`src/rtl/noc_pkg.sv`:
```
// Shared NoC types: flit format, NI injection FSM states and flit builders.
`timescale 1ns/1ps
package noc_pkg;

    localparam int DEST_ADDR_SIZE_X   = 4;
    localparam int DEST_ADDR_SIZE_Y   = 4;
    localparam int MESH_NODE_ID_WIDTH = 12;
    localparam int PAYLOAD_DATA_WIDTH = 32;

    localparam int HEAD_PL_W = MESH_NODE_ID_WIDTH + PAYLOAD_DATA_WIDTH;
    localparam int FLIT_PL_W = DEST_ADDR_SIZE_X + DEST_ADDR_SIZE_Y + HEAD_PL_W;

    typedef enum logic [1:0] {
        HEAD     = 2'd0,
        BODY     = 2'd1,
        TAIL     = 2'd2,
        HEADTAIL = 2'd3
    } flit_label_t;

    typedef struct packed {
        logic [DEST_ADDR_SIZE_X-1:0] x_dest;
        logic [DEST_ADDR_SIZE_Y-1:0] y_dest;
        logic [HEAD_PL_W-1:0]        head_pl;
    } head_fields_t;

    // Head and body/tail flits share one payload field of identical width.
    typedef union packed {
        head_fields_t         head;
        logic [FLIT_PL_W-1:0] bt_pl;
    } flit_payload_t;

    typedef struct packed {
        flit_label_t   label;
        flit_payload_t payload;
    } flit_novc_t;

    typedef enum logic [1:0] {
        NI_IDLE = 2'd0,
        NI_HEAD = 2'd1,
        NI_BODY = 2'd2
    } ni_state_t;

    function automatic flit_novc_t build_head_flit(
        input logic [DEST_ADDR_SIZE_X-1:0]   x,
        input logic [DEST_ADDR_SIZE_Y-1:0]   y,
        input logic [MESH_NODE_ID_WIDTH-1:0] src,
        input logic [PAYLOAD_DATA_WIDTH-1:0] data
    );
        flit_novc_t f;
        f.label                = HEAD;
        f.payload.head.x_dest  = x;
        f.payload.head.y_dest  = y;
        f.payload.head.head_pl = {src, data};
        return f;
    endfunction

    function automatic flit_novc_t build_bt_flit(
        input flit_label_t                   label,
        input logic [PAYLOAD_DATA_WIDTH-1:0] data
    );
        flit_novc_t f;
        f.label         = label;
        f.payload.bt_pl = {{(FLIT_PL_W-PAYLOAD_DATA_WIDTH){1'b0}}, data};
        return f;
    endfunction

endpackage

```
`src/rtl/noc_credit_counter.sv`:
```
// Credit counter for one downstream buffer: starts full, saturates at DEPTH
// and flags a sticky error when a credit arrives with nothing outstanding.
`timescale 1ns/1ps
module noc_credit_counter #(
    parameter int DEPTH = 8,
    localparam int W    = $clog2(DEPTH + 1)
) (
    input  logic         clk,
    input  logic         rst_n,
    input  logic         inc,
    input  logic         dec,
    output logic [W-1:0] count,
    output logic         nonzero,
    output logic         overflow_err
);

    logic [W-1:0] count_q, count_d;
    logic         err_q, err_d;

    always_comb begin
        count_d = count_q;
        err_d   = err_q;
        if (inc && !dec) begin
            if (count_q == W'(DEPTH)) begin
                err_d = 1'b1;
            end else begin
                count_d = count_q + W'(1);
            end
        end else if (dec && !inc && count_q != '0) begin
            count_d = count_q - W'(1);
        end
    end

    always_ff @(posedge clk) begin
        if (!rst_n) begin
            count_q <= W'(DEPTH);
            err_q   <= 1'b0;
        end else begin
            count_q <= count_d;
            err_q   <= err_d;
        end
    end

    assign count        = count_q;
    assign nonzero      = (count_q != '0);
    assign overflow_err = err_q;

endmodule

```
`src/rtl/noc_ni_packetizer.sv`:
```
// NI injection stage: turns a descriptor plus payload beats into a
// HEAD/BODY/TAIL (or HEADTAIL) flit stream, credit-flow-controlled.
`timescale 1ns/1ps
module noc_ni_packetizer
    import noc_pkg::*;
#(
    parameter int MAX_BEATS    = 16,
    parameter int BUFFER_DEPTH = 8,
    localparam int BEAT_W      = $clog2(MAX_BEATS + 1),
    localparam int CRED_W      = $clog2(BUFFER_DEPTH + 1)
) (
    input  logic                          clk,
    input  logic                          rst_n,
    input  logic                          req_valid_i,
    output logic                          req_ready_o,
    input  logic [DEST_ADDR_SIZE_X-1:0]   req_x_dest_i,
    input  logic [DEST_ADDR_SIZE_Y-1:0]   req_y_dest_i,
    input  logic [MESH_NODE_ID_WIDTH-1:0] req_src_i,
    input  logic [BEAT_W-1:0]             req_beats_i,
    input  logic                          data_valid_i,
    output logic                          data_ready_o,
    input  logic [PAYLOAD_DATA_WIDTH-1:0] data_i,
    output logic                          flit_valid_o,
    output logic [$bits(flit_novc_t)-1:0] flit_o,
    input  logic                          credit_i,
    output logic                          busy_o,
    output logic [CRED_W-1:0]             credit_cnt_o,
    output logic                          credit_err_o
);

    ni_state_t                     state_q, state_d;
    logic [DEST_ADDR_SIZE_X-1:0]   x_q, x_d;
    logic [DEST_ADDR_SIZE_Y-1:0]   y_q, y_d;
    logic [MESH_NODE_ID_WIDTH-1:0] src_q, src_d;
    logic [BEAT_W-1:0]             beats_q, beats_d;
    logic [BEAT_W-1:0]             idx_q, idx_d;
    flit_novc_t                    flit_q, flit_d;
    logic                          flit_valid_q, flit_valid_d;
    logic                          cred_ok;
    logic                          emit;

    always_comb begin
        state_d      = state_q;
        x_d          = x_q;
        y_d          = y_q;
        src_d        = src_q;
        beats_d      = beats_q;
        idx_d        = idx_q;
        flit_d       = flit_q;
        flit_valid_d = 1'b0;
        req_ready_o  = 1'b0;
        data_ready_o = 1'b0;
        emit         = 1'b0;

        case (state_q)
            NI_IDLE: begin
                req_ready_o = 1'b1;
                if (req_valid_i) begin
                    x_d     = req_x_dest_i;
                    y_d     = req_y_dest_i;
                    src_d   = req_src_i;
                    beats_d = (req_beats_i == '0) ? BEAT_W'(1) : req_beats_i;
                    idx_d   = '0;
                    state_d = NI_HEAD;
                end
            end
            NI_HEAD: begin
                data_ready_o = cred_ok;
                if (data_valid_i && cred_ok) begin
                    emit         = 1'b1;
                    flit_valid_d = 1'b1;
                    flit_d       = build_head_flit(x_q, y_q, src_q, data_i);
                    if (beats_q == BEAT_W'(1)) begin
                        flit_d.label = HEADTAIL;
                        state_d      = NI_IDLE;
                    end else begin
                        state_d = NI_BODY;
                    end
                end
            end
            NI_BODY: begin
                data_ready_o = cred_ok;
                if (data_valid_i && cred_ok) begin
                    emit         = 1'b1;
                    flit_valid_d = 1'b1;
                    idx_d        = idx_q + BEAT_W'(1);
                    // idx counts body beats already sent; the head was beat 0.
                    if ((idx_q + BEAT_W'(1)) == (beats_q - BEAT_W'(1))) begin
                        flit_d  = build_bt_flit(TAIL, data_i);
                        state_d = NI_IDLE;
                    end else begin
                        flit_d = build_bt_flit(BODY, data_i);
                    end
                end
            end
            default: state_d = NI_IDLE;
        endcase
    end

    always_ff @(posedge clk) begin
        if (!rst_n) begin
            state_q      <= NI_IDLE;
            beats_q      <= '0;
            idx_q        <= '0;
            flit_q       <= '0;
            flit_valid_q <= 1'b0;
        end else begin
            state_q      <= state_d;
            beats_q      <= beats_d;
            idx_q        <= idx_d;
            flit_q       <= flit_d;
            flit_valid_q <= flit_valid_d;
        end
    end

    // Descriptor fields are only read after a handshake, so they skip reset.
    always_ff @(posedge clk) begin
        x_q   <= x_d;
        y_q   <= y_d;
        src_q <= src_d;
    end

    noc_credit_counter #(
        .DEPTH(BUFFER_DEPTH)
    ) u_credit (
        .clk         (clk),
        .rst_n       (rst_n),
        .inc         (credit_i),
        .dec         (emit),
        .count       (credit_cnt_o),
        .nonzero     (cred_ok),
        .overflow_err(credit_err_o)
    );

    assign busy_o       = (state_q != NI_IDLE);
    assign flit_o       = flit_q;
    assign flit_valid_o = flit_valid_q;

endmodule

```
`config.mk`:
```
export PLATFORM = asap7
export DESIGN_NAME = noc_ni_packetizer
export DESIGN_NICKNAME = d
export VERILOG_FILES = /design/src/rtl/noc_pkg.sv /design/src/rtl/noc_credit_counter.sv /design/src/rtl/noc_ni_packetizer.sv
export SDC_FILE = /design/constraint.sdc
export NUM_CORES = 1
export LEC_CHECK = 0
export BUFFER_PORTS_ARGS = -buffer_cell BUFx2_ASAP7_75t_R
export CAP_MARGIN = 0
export CORE_ASPECT_RATIO = 1.25
export CORE_MARGIN = 1
export CORE_UTILIZATION = 57
export CORNER = BC
export DETAILED_ROUTE_END_ITERATION = 8
export PLACE_DENSITY = 0.87
export REMOVE_ABC_BUFFERS = 1
export SKIP_CTS_REPAIR_TIMING = 1
export SLEW_MARGIN = 20
export SYNTH_ARGS = -nofsm -noshare
export SYNTH_HDL_FRONTEND = slang
export SYNTH_SLANG_ARGS = --single-unit
export TNS_END_PERCENT = 5
```
`constraint.sdc`:
```
# times in ps, capacitances in fF
create_clock -name clk -period 415 [get_ports clk]
set_clock_uncertainty 5 [all_clocks]
set_input_delay 62.25 -clock clk [delete_from_list [all_inputs] [get_ports clk]]
set_output_delay 62.25 -clock clk [all_outputs]
set_load 1 [all_outputs]
```
==> flow_summary.ini, run 1 <==
[logic_synthesis]
syn_inst = 386
syn_area_per_cell_um2 = 0.141
ys_seq_elements = 92
syn_area_um2 = 54.6
yosysSeqAreaShare_pct = 49.1
ys_types = 36
synth_area_leaders = DFFHQNx1, AO22x2, INVx1
ys_warn_count = 1
yosysTopAreaCellShare_pct = 49.1
yosysTopAreaCell = DFFHQNx1

[clock_network]
clock_sinks = 92
cts-root-buf = BUFx4
cts_max_path_buffers = 2
htreeDepth = 3
cts_made_buffers = 9
clk_pin_slew_ps = 20
worstSkewPairLatency_ps = 47
cts_tree = built

[sta]
rsz0062_at_grt = no
finalCriticalPeriod_ps = 255
hold_viol_final = 0
max_slew_margin_pct = 37.4
setup_viol = 0
fmax_mhz = 3920
fin_setup_tns_ps = 0
slew_violations = 0
period_share_pct = 61.4
worst_pin_slew_ps = 200

[final_layout]
nets = 563
design_area_um2 = 66.2
drive_gt1_share_pct = 41.3
syn_to_final_growth_pct = 21.3
n_fill_cell = 474
final_cells = 584
insertedDiodeCount = 0

[flow_run]
drv_cap = 0

[run_status]
outcome = complete, no violations

[power]
peakVddDrop_mv = 4.72
powerDensity_nw_per_um2 = 13300
p_leak_nw = 39.3

[routing]
wl_m4_um = 105
vias_per_cell = 6.38
first_iter_violations = 82
highest_layer = M5
avgRoutedWirePerCell_um = 1.72
num_vias = 3727
first_pass_iters = 4
wirelength_um = 1000
drcViolationCount = 0
antenna_left = 0
wl_m2_um = 353
m3WireLength_um = 473

[floorplan]
start_util_pct = 58.2
io_pins = 125
rows = 40
die_area_um2 = 139
design.core.area_um2 = 93.9
die_w_um = 10.8
die_h_um = 12.9

[setup_path]
path_cells = XNOR2x1 > OR3x2 > NAND2x1 > OAI22x1
crit_required_ps = 452
crit_path_start_kind = flip-flop
cp-end-kind = flip-flop
rr_startpoint = state_q[0]$_SDFFE_PN0P_
arrival_ps = 292
critPathSlowestCell = NAND2x1
cp_max_fo = 20
cpPeakStageDelay_ps = 88
critPathKind = flip-flop to flip-flop
worstSetupStartpoint = state_q[0]$_SDFFE_PN0P_

[global_route]
grt.overflow.total = 0
grt_pass1_vias = 3611
grt_start_max_net_pins = 34
grt_pass1_wl_um = 1620
grt_use_total_pct = 9.09

[place]
routabilityCongestion = 0.548
place_area_um2 = 64.1
dpl.hpwl_um = 765
dp_cells = 569
io_buffer_count = 124

[worst_hold_path]
hp-start = data_i[16]
min_path_type = input pin to flip-flop
-- Yosys cell counts, drive strengths merged --
library cell and count:
NOR2 26, OR4 6, AOI211 3, AND4 5
NOR3 1, FA 1, OA31 1, AO22 32
OA211 8, DFFHQN 92, BUF 22, NAND3 1
XOR2 3, AND2 7, AOI21 4, NAND2 11
OR3 8, AO21 24, OAI21 1, XNOR2 7
AND3 11, OAI22 20, OR5 1, OA21 12
INV 75, OR2 3, AND5 1
-- critical path: cells and delay by family, from the launching register on --
family,cells,cell delay (ps)
simple gates,2,124
flops,1,58
xor+xnor,1,33
compound gates,1,21
-- registers in the layout, summed over array words and instances (netlist names) --
name	cells
beats_q	5
flit_o	54
flit_valid_o	1
idx_q	5
src_q	12
state_q	2
u_credit.count	4
u_credit.overflow_err	1
x_q	4
y_q	4
-- worst paths after layout --
kind	end	slack (ps)	cells past startpoint
min	flit_o[16]$_SDFFE_PN0P_	19	2
max reg2reg	flit_o[48]$_SDFFE_PN0P_	160	4
max	flit_o[48]$_SDFFE_PN0P_	160	4
min reg2reg	flit_o[42]$_SDFFE_PN0P_	30	1
-- area by class of cell --
type	count	area (µm²)	area share [%]
well taps	80	2.33	3.52
inverters	75	3.30	4.97
clock inverters	1	0.102	0.154
flip-flops and latches	92	26.8	40.5
clock buffers	14	2.01	3.04
repair buffers	125	9.13	13.8
multi-input cells	197	22.5	34.0
-- cell usage in the layout (no fill, tap or decap), types with 2 or more instances in the layout --
cell	instances
AND2x2	6
AND3x1	11
AND4x1	4
AO21x1	24
AO22x1	3
AO22x2	29
AOI211x1	3
AOI21x1	4
BUFx12	2
BUFx2	125
BUFx4	9
DFFHQNx1	92
INVx1	74
NAND2x1	11
NOR2x1	26
OA211x2	8
OA21x2	12
OAI22x1	20
OR2x2	3
OR3x1	7
OR4x1	6
XNOR2x1	5
XNOR2x2	2
XOR2x2	3
-- cell families after synthesis --
group / synth area share [%]
AOI/OAI and AO/OA: 24.0
buffers and inverters: 9.59
DFF: 49.1
and+or+nand+nor: 13.8
xor gates and xnor gates: 3.07
adders and majority gates: 0.374
-- metal layers --
metal | up-vias | GRT usage [%]
M7 | - | 0
M3 | 223 | 17.9
M1 | 1500 | -
M4 | 87 | 2.85
M5 | 0 | 4.74
M2 | 1917 | 19.3
M6 | 0 | 0
-- power breakdown --
| group | leakage (nW) | total [mW] | switching [mW] | internal [mW] |
|---|---|---|---|---|
| clock | 1.81 | 0.237 | 0.110 | 0.127 |
| combinational | 22.6 | 0.214 | 0.106 | 0.107 |
| sequential | 14.9 | 0.433 | 0.0330 | 0.399 |
-- stage by stage --
step           utilization, %  hold slack (ps)  total power [mW]  setup slack [ps]
2_1_floorplan               -             29.6             0.604               179
3_3_place_gp             68.3             30.4             0.656               157
3_5_place_dp             68.3             30.6             0.659               154
4_1_cts                  70.5             18.3             0.886               164
5_1_grt                  70.5             16.1             0.908               151
6_report                 70.5             18.5             0.883               160
Power figures use the tool's default switching activity.
==> inputs of run 2 (changes only) <==
- CORE_UTILIZATION: 57 -> 53
- PLACE_DENSITY: 0.87 -> 0.82
- clock period: 415 -> 268 ps (I/O delays scaled with it)
==> run 2 against run 1 <==
Against the previous run: first-iteration DRC count rose by 34%; sequential power rose by 54%; cell area rose by 6.5%; global-route usage fell by 0.33 points; fmax rose by 10%; combinational power rose by 66%; count of clock-buffer cells in the layout rose by 1; core utilization rose by 0.14 points; clock power rose by 50%; critical endpoint is now u_credit.count[2]$_SDFFE_PN0P_; largest cell class unchanged; worst hold slack got worse by 13 ps.
==> flow_summary.ini, run 2 (synthesis results as in run 1) <==
[place]
routabilityCongestion = 0.535
io_buffer_count = 124
place_area_um2 = 64.7
preCtsSetupSlack_ps = 32.3
dpl.hpwl_um = 798

[setup_path]
cp_max_fo = 7
crit_path_start_kind = flip-flop
arrival_ps = 268
rr_startpoint = u_credit.count[2]$_SDFFE_PN0P_
critPathKind = flip-flop to flip-flop
reg2reg_setup_slack_ps = 36
rr_worst_depth = 8
cp-end-kind = flip-flop
crit_required_ps = 304
rr_endpoint = u_credit.count[2]$_SDFFE_PN0P_

[final_layout]
syn_to_final_growth_pct = 29.2
mostFrequentLayoutCells = BUFx2, DFFHQNx1, INVx1
final_common_cell = BUFx2
insertedDiodeCount = 0
multi_input_area_um2 = 22.5
design_area_um2 = 70.6
drive_gt1_share_pct = 47.4
largest_reg_flops = 54
n_fill_cell = 484
regArea_um2 = 26.8
nets = 621

[routing]
wl_m4_um = 84
wirelength_um = 1110
num_vias = 4003
drcViolationCount = 0
avgRoutedWirePerCell_um = 1.73
vias_per_cell = 6.21
first_iter_violations = 110
antenna_left = 0
first_pass_iters = 4
wl_m2_um = 385
m3WireLength_um = 552

[power]
internal_power_mw = 0.986
switching_share_pct = 28.6
peakVddDrop_mv = 6.88
p_leak_nw = 42.1
combPwrFrac_pct = 25.8
pwr-share-clk_pct = 25.8
powerDensity_nw_per_um2 = 19600
power_switching_mw = 0.394
share_seq_of_total_power_pct = 48.4
power_mw = 1.38

[sta]
rsz0062_at_grt = no
slew_violations = 0
fin_setup_tns_ps = 0
worst_pin_slew_ps = 88.1
fmax_mhz = 4320
finalCriticalPeriod_ps = 232
hold_viol_final = 0
setup_viol = 0
period_share_pct = 86.4
setup_slack_ps = 36.5
max_slew_margin_pct = 72.5
whs_ps = 5.97

[worst_hold_path]
min_path_type = input pin to flip-flop
min_path_cells = 2
min_to = beats_q[1]$_SDFFE_PN0P_
hp-start = req_beats_i[1]

[global_route]
grt_pass1_wl_um = 1690
grt_pass1_vias = 3737
grt_use_total_pct = 8.76
grt_start_max_net_pins = 34
grt.overflow.total = 0

[clock_network]
cts_made_buffers = 9
htreeDepth = 3
cts-root-buf = BUFx4
cts_max_path_buffers = 2
cts_tree = built
worstSkewPairLatency_ps = 48
clk_pin_slew_ps = 21
clock_sinks = 92

[floorplan]
start_util_pct = 54.7
die_area_um2 = 148
rows = 41
design.core.area_um2 = 99.8
io_pins = 125
die_w_um = 11.1
die_h_um = 13.3

[flow_run]
drv_cap = 0

[run_status]
outcome = complete, no violations
[run 2: changes by cell type in the layout (fill, tap and decap cells not counted)]
cell    change
BUFx3       +6
BUFx4f      +1
BUFx12      -1
BUFx2      +53
[run 2: worst max-delay path, cell delays in order, from the launching register on]
cell,delay (ps)
DFFHQNx1,51
AND4x2,29
OR3x2,34
NAND2x1,17
FAx1,25
INVx1,11
AND4x1,22
OA21x2,16
OA21x2,15
[run 2: worst max-delay path by stage]
stage                                          end  depth (start not counted)                           start  slack [ps]
floorplan           u_credit.count[2]$_SDFFE_PN0P_                          8         state_q[0]$_SDFFE_PN0P_          32
global placement    u_credit.count[2]$_SDFFE_PN0P_                          8  u_credit.count[2]$_SDFFE_PN0P_          37
detailed placement  u_credit.count[2]$_SDFFE_PN0P_                          8  u_credit.count[2]$_SDFFE_PN0P_          32
CTS                 u_credit.count[2]$_SDFFE_PN0P_                          8  u_credit.count[2]$_SDFFE_PN0P_          37
global route        u_credit.count[2]$_SDFFE_PN0P_                          8  u_credit.count[2]$_SDFFE_PN0P_          29
finish              u_credit.count[2]$_SDFFE_PN0P_                          8  u_credit.count[2]$_SDFFE_PN0P_          36
[run 2: cell type report]
cell class                 instances  share of cell area, %
clock buffer                      15                   2.79
clock inverter                     1                  0.145
inverter                          75                   4.67
tap                               82                   3.39
multi-input combinational        197                   31.9
sequential                        92                   38.0
timing repair buffer             183                   19.0
[run 2: power by group through the flow]
stage / Sequential, mW / Clock (mW) / Combinational, mW
4_1_cts: 0.668 / 0.360 / 0.340
6_report: 0.667 / 0.356 / 0.356
2_1_floorplan: 0.686 / 0 / 0.249
5_1_grt: 0.671 / 0.373 / 0.374
3_3_place_gp: 0.687 / 0 / 0.334
3_5_place_dp: 0.688 / 0 / 0.338
[run 2: per-stage QoR]
step                      instances  util, %
final                           645     70.7
after global routing            645     70.7
after CTS                       593     66.9
after detailed placement        577     64.8
after global placement          577     64.8
after floorplan                 364        -
[run 2: metal layers]
layer	part of all wire, %	global-route usage, %	up-vias
M3	50	17.1	234
M6	0	0	0
M2	35	18.0	2065
M5	8.1	5.08	0
M1	-	-	1616
M4	7.5	2.92	88
M7	0	0	-
==> inputs of run 3 (changes only) <==
--- a/config.mk
+++ b/config.mk
@@ -14,4 +14,5 @@
 export DETAILED_ROUTE_END_ITERATION = 8
 export PLACE_DENSITY = 0.82
+export RECOVER_POWER = 25
 export REMOVE_ABC_BUFFERS = 1
 export SKIP_CTS_REPAIR_TIMING = 1
==> constraint.sdc (replaced) <==
# times in ps, capacitances in fF
create_clock -name clk -period 268 [get_ports clk]
set_clock_uncertainty 5 [all_clocks]
set_input_delay 26.8 -clock clk [delete_from_list [all_inputs] [get_ports clk]]
set_output_delay 26.8 -clock clk [all_outputs]
set_load 1 [all_outputs]
==> run 3 against run 2 <==
Against the previous run: largest power group unchanged; cell count up 8.7%; critical path type unchanged; count of clock-buffer cells in the layout up 1; wire length up 9.6%; clock power up 18%; setup slack better by 1.0 ps; flip-flop and latch count unchanged; sequential share of layout area down 2.3 points; critical endpoint unchanged.
==> flow_summary.ini, run 3 (synthesis results as in run 1) <==
[final_layout]
largest_reg_flops = 54
post-route-util_pct = 75.2
drive_gt1_share_pct = 52.2
mostFrequentLayoutCells = BUFx2, DFFHQNx1, INVx1
design_area_um2 = 75.1
nets = 677
n_fill_cell = 440
final_cells = 701
final_common_cell = BUFx2
syn_to_final_growth_pct = 37.5
insertedDiodeCount = 0

[setup_path]
path_cells = AND4x2 > OR3x2 > NAND2x1 > FAx1 > INVx1 > AND4x1 > OA21x2 > OA21x2
cp_max_fo = 7
cpMostUsedCell = OA21x2
crit_required_ps = 304
cpPeakStageDelay_ps = 51
critPathKind = flip-flop to flip-flop
cp_top_family = simple AND/OR/NAND/NOR gates
critPathSlowestCell = DFFHQNx1
cp_num_buf_inv = 1
reg2reg_setup_slack_ps = 38
crit_path_start_kind = flip-flop
cp-end-kind = flip-flop
arrival_ps = 267

[sta]
fin_setup_tns_ps = 0
worst_pin_slew_ps = 90.1
setup_slack_ps = 37.5
rsz0062_at_grt = no
finalCriticalPeriod_ps = 230
period_share_pct = 86.0
slew_violations = 0
setup_viol = 0
hold_viol_final = 0
fmax_mhz = 4340
max_slew_margin_pct = 71.8

[global_route]
grt_use_m4_pct = 2.08
grt_pass1_vias = 3797
grt_util_m2_pct = 17.4
grt_use_total_pct = 8.73
m3_usage_pct = 17.9
busiest_layer = M3
grt_pass1_wl_um = 1670
grt.overflow.total = 0
grt_start_max_net_pins = 34

[floorplan]
start_util_pct = 54.7
io_pins = 125
design.core.area_um2 = 99.8
rows = 41
die_h_um = 13.3
die_w_um = 11.1
die_area_um2 = 148

[power]
p_leak_nw = 45.0
peakVddDrop_mv = 6.40
powerDensity_nw_per_um2 = 19500

[run_status]
outcome = complete, no violations

[place]
preCtsSetupSlack_ps = 33.4
io_buffer_count = 124
routabilityCongestion = 0.535
dp_cells = 577
place_area_um2 = 64.7
dpl.hpwl_um = 802

[flow_run]
drv_cap = 0

[routing]
first_iter_violations = 40
wl_m2_um = 407
m3WireLength_um = 620
avgRoutedWirePerCell_um = 1.74
wl_m4_um = 91
wirelength_um = 1220
drcViolationCount = 0
first_pass_iters = 4
vias_per_cell = 6.14
num_vias = 4307
antenna_left = 0

[clock_network]
cts_tree = built
htreeDepth = 3
cts_max_path_buffers = 2
clock_sinks = 92
worstSkewPairLatency_ps = 48
cts_made_buffers = 9
clk_pin_slew_ps = 19
cts-root-buf = BUFx4

[worst_hold_path]
min_path_type = input pin to flip-flop
run 3: power breakdown:
part | switching [mW] | internal, mW
combinational | 0.180 | 0.196
sequential | 0.0504 | 0.618
clock | 0.171 | 0.248
total | 0.402 | 1.06
run 3: layout make-up:
cell class	instances	area [µm²]	area share, %
Clock buffer	16	2.52	3.36
Inverter	75	3.30	4.39
Multi-Input combinational cell	197	22.5	30.0
Sequential cell	92	26.8	35.7
Tap cell	82	2.39	3.18
Timing Repair Buffer	239	17.5	23.3
run 3: per-layer routing:
metal  share of wire, %  vias to the layer above
M1                    -                     1728
M2                   33                     2219
M3                   51                      257
M4                  7.5                      103
M5                  8.2                        0
M6                    0                        0
M7                    0                        -
run 3: worst paths after layout:
kind	from	cells after the start	end
setup / recovery	u_credit.count[2]$_SDFFE_PN0P_	8	u_credit.count[2]$_SDFFE_PN0P_
hold reg to reg	flit_o[41]$_SDFFE_PN0P_	1	flit_o[41]$_SDFFE_PN0P_
setup reg to reg	u_credit.count[2]$_SDFFE_PN0P_	8	u_credit.count[2]$_SDFFE_PN0P_
hold / removal	credit_i	3	u_credit.count[2]$_SDFFE_PN0P_
run 3: metrics by stage:
| stage | hold slack, ps | total power, mW |
|---|---|---|
| after global routing | 3.34 | 1.50 |
| after CTS | -17.1 | 1.43 |
| after detailed placement | 30.6 | 1.03 |
| after floorplan | 21.3 | 0.935 |
| after global placement | 30.2 | 1.02 |
| final | 4.77 | 1.46 |
run 3: worst reg2reg max path, delay by kind of cell (launching register included):
kind	cells	stage delay, ps
simple gates	4	103
flops	1	51
compound gates	2	31
fa+ha+maj	1	24
buf+inv	1	11
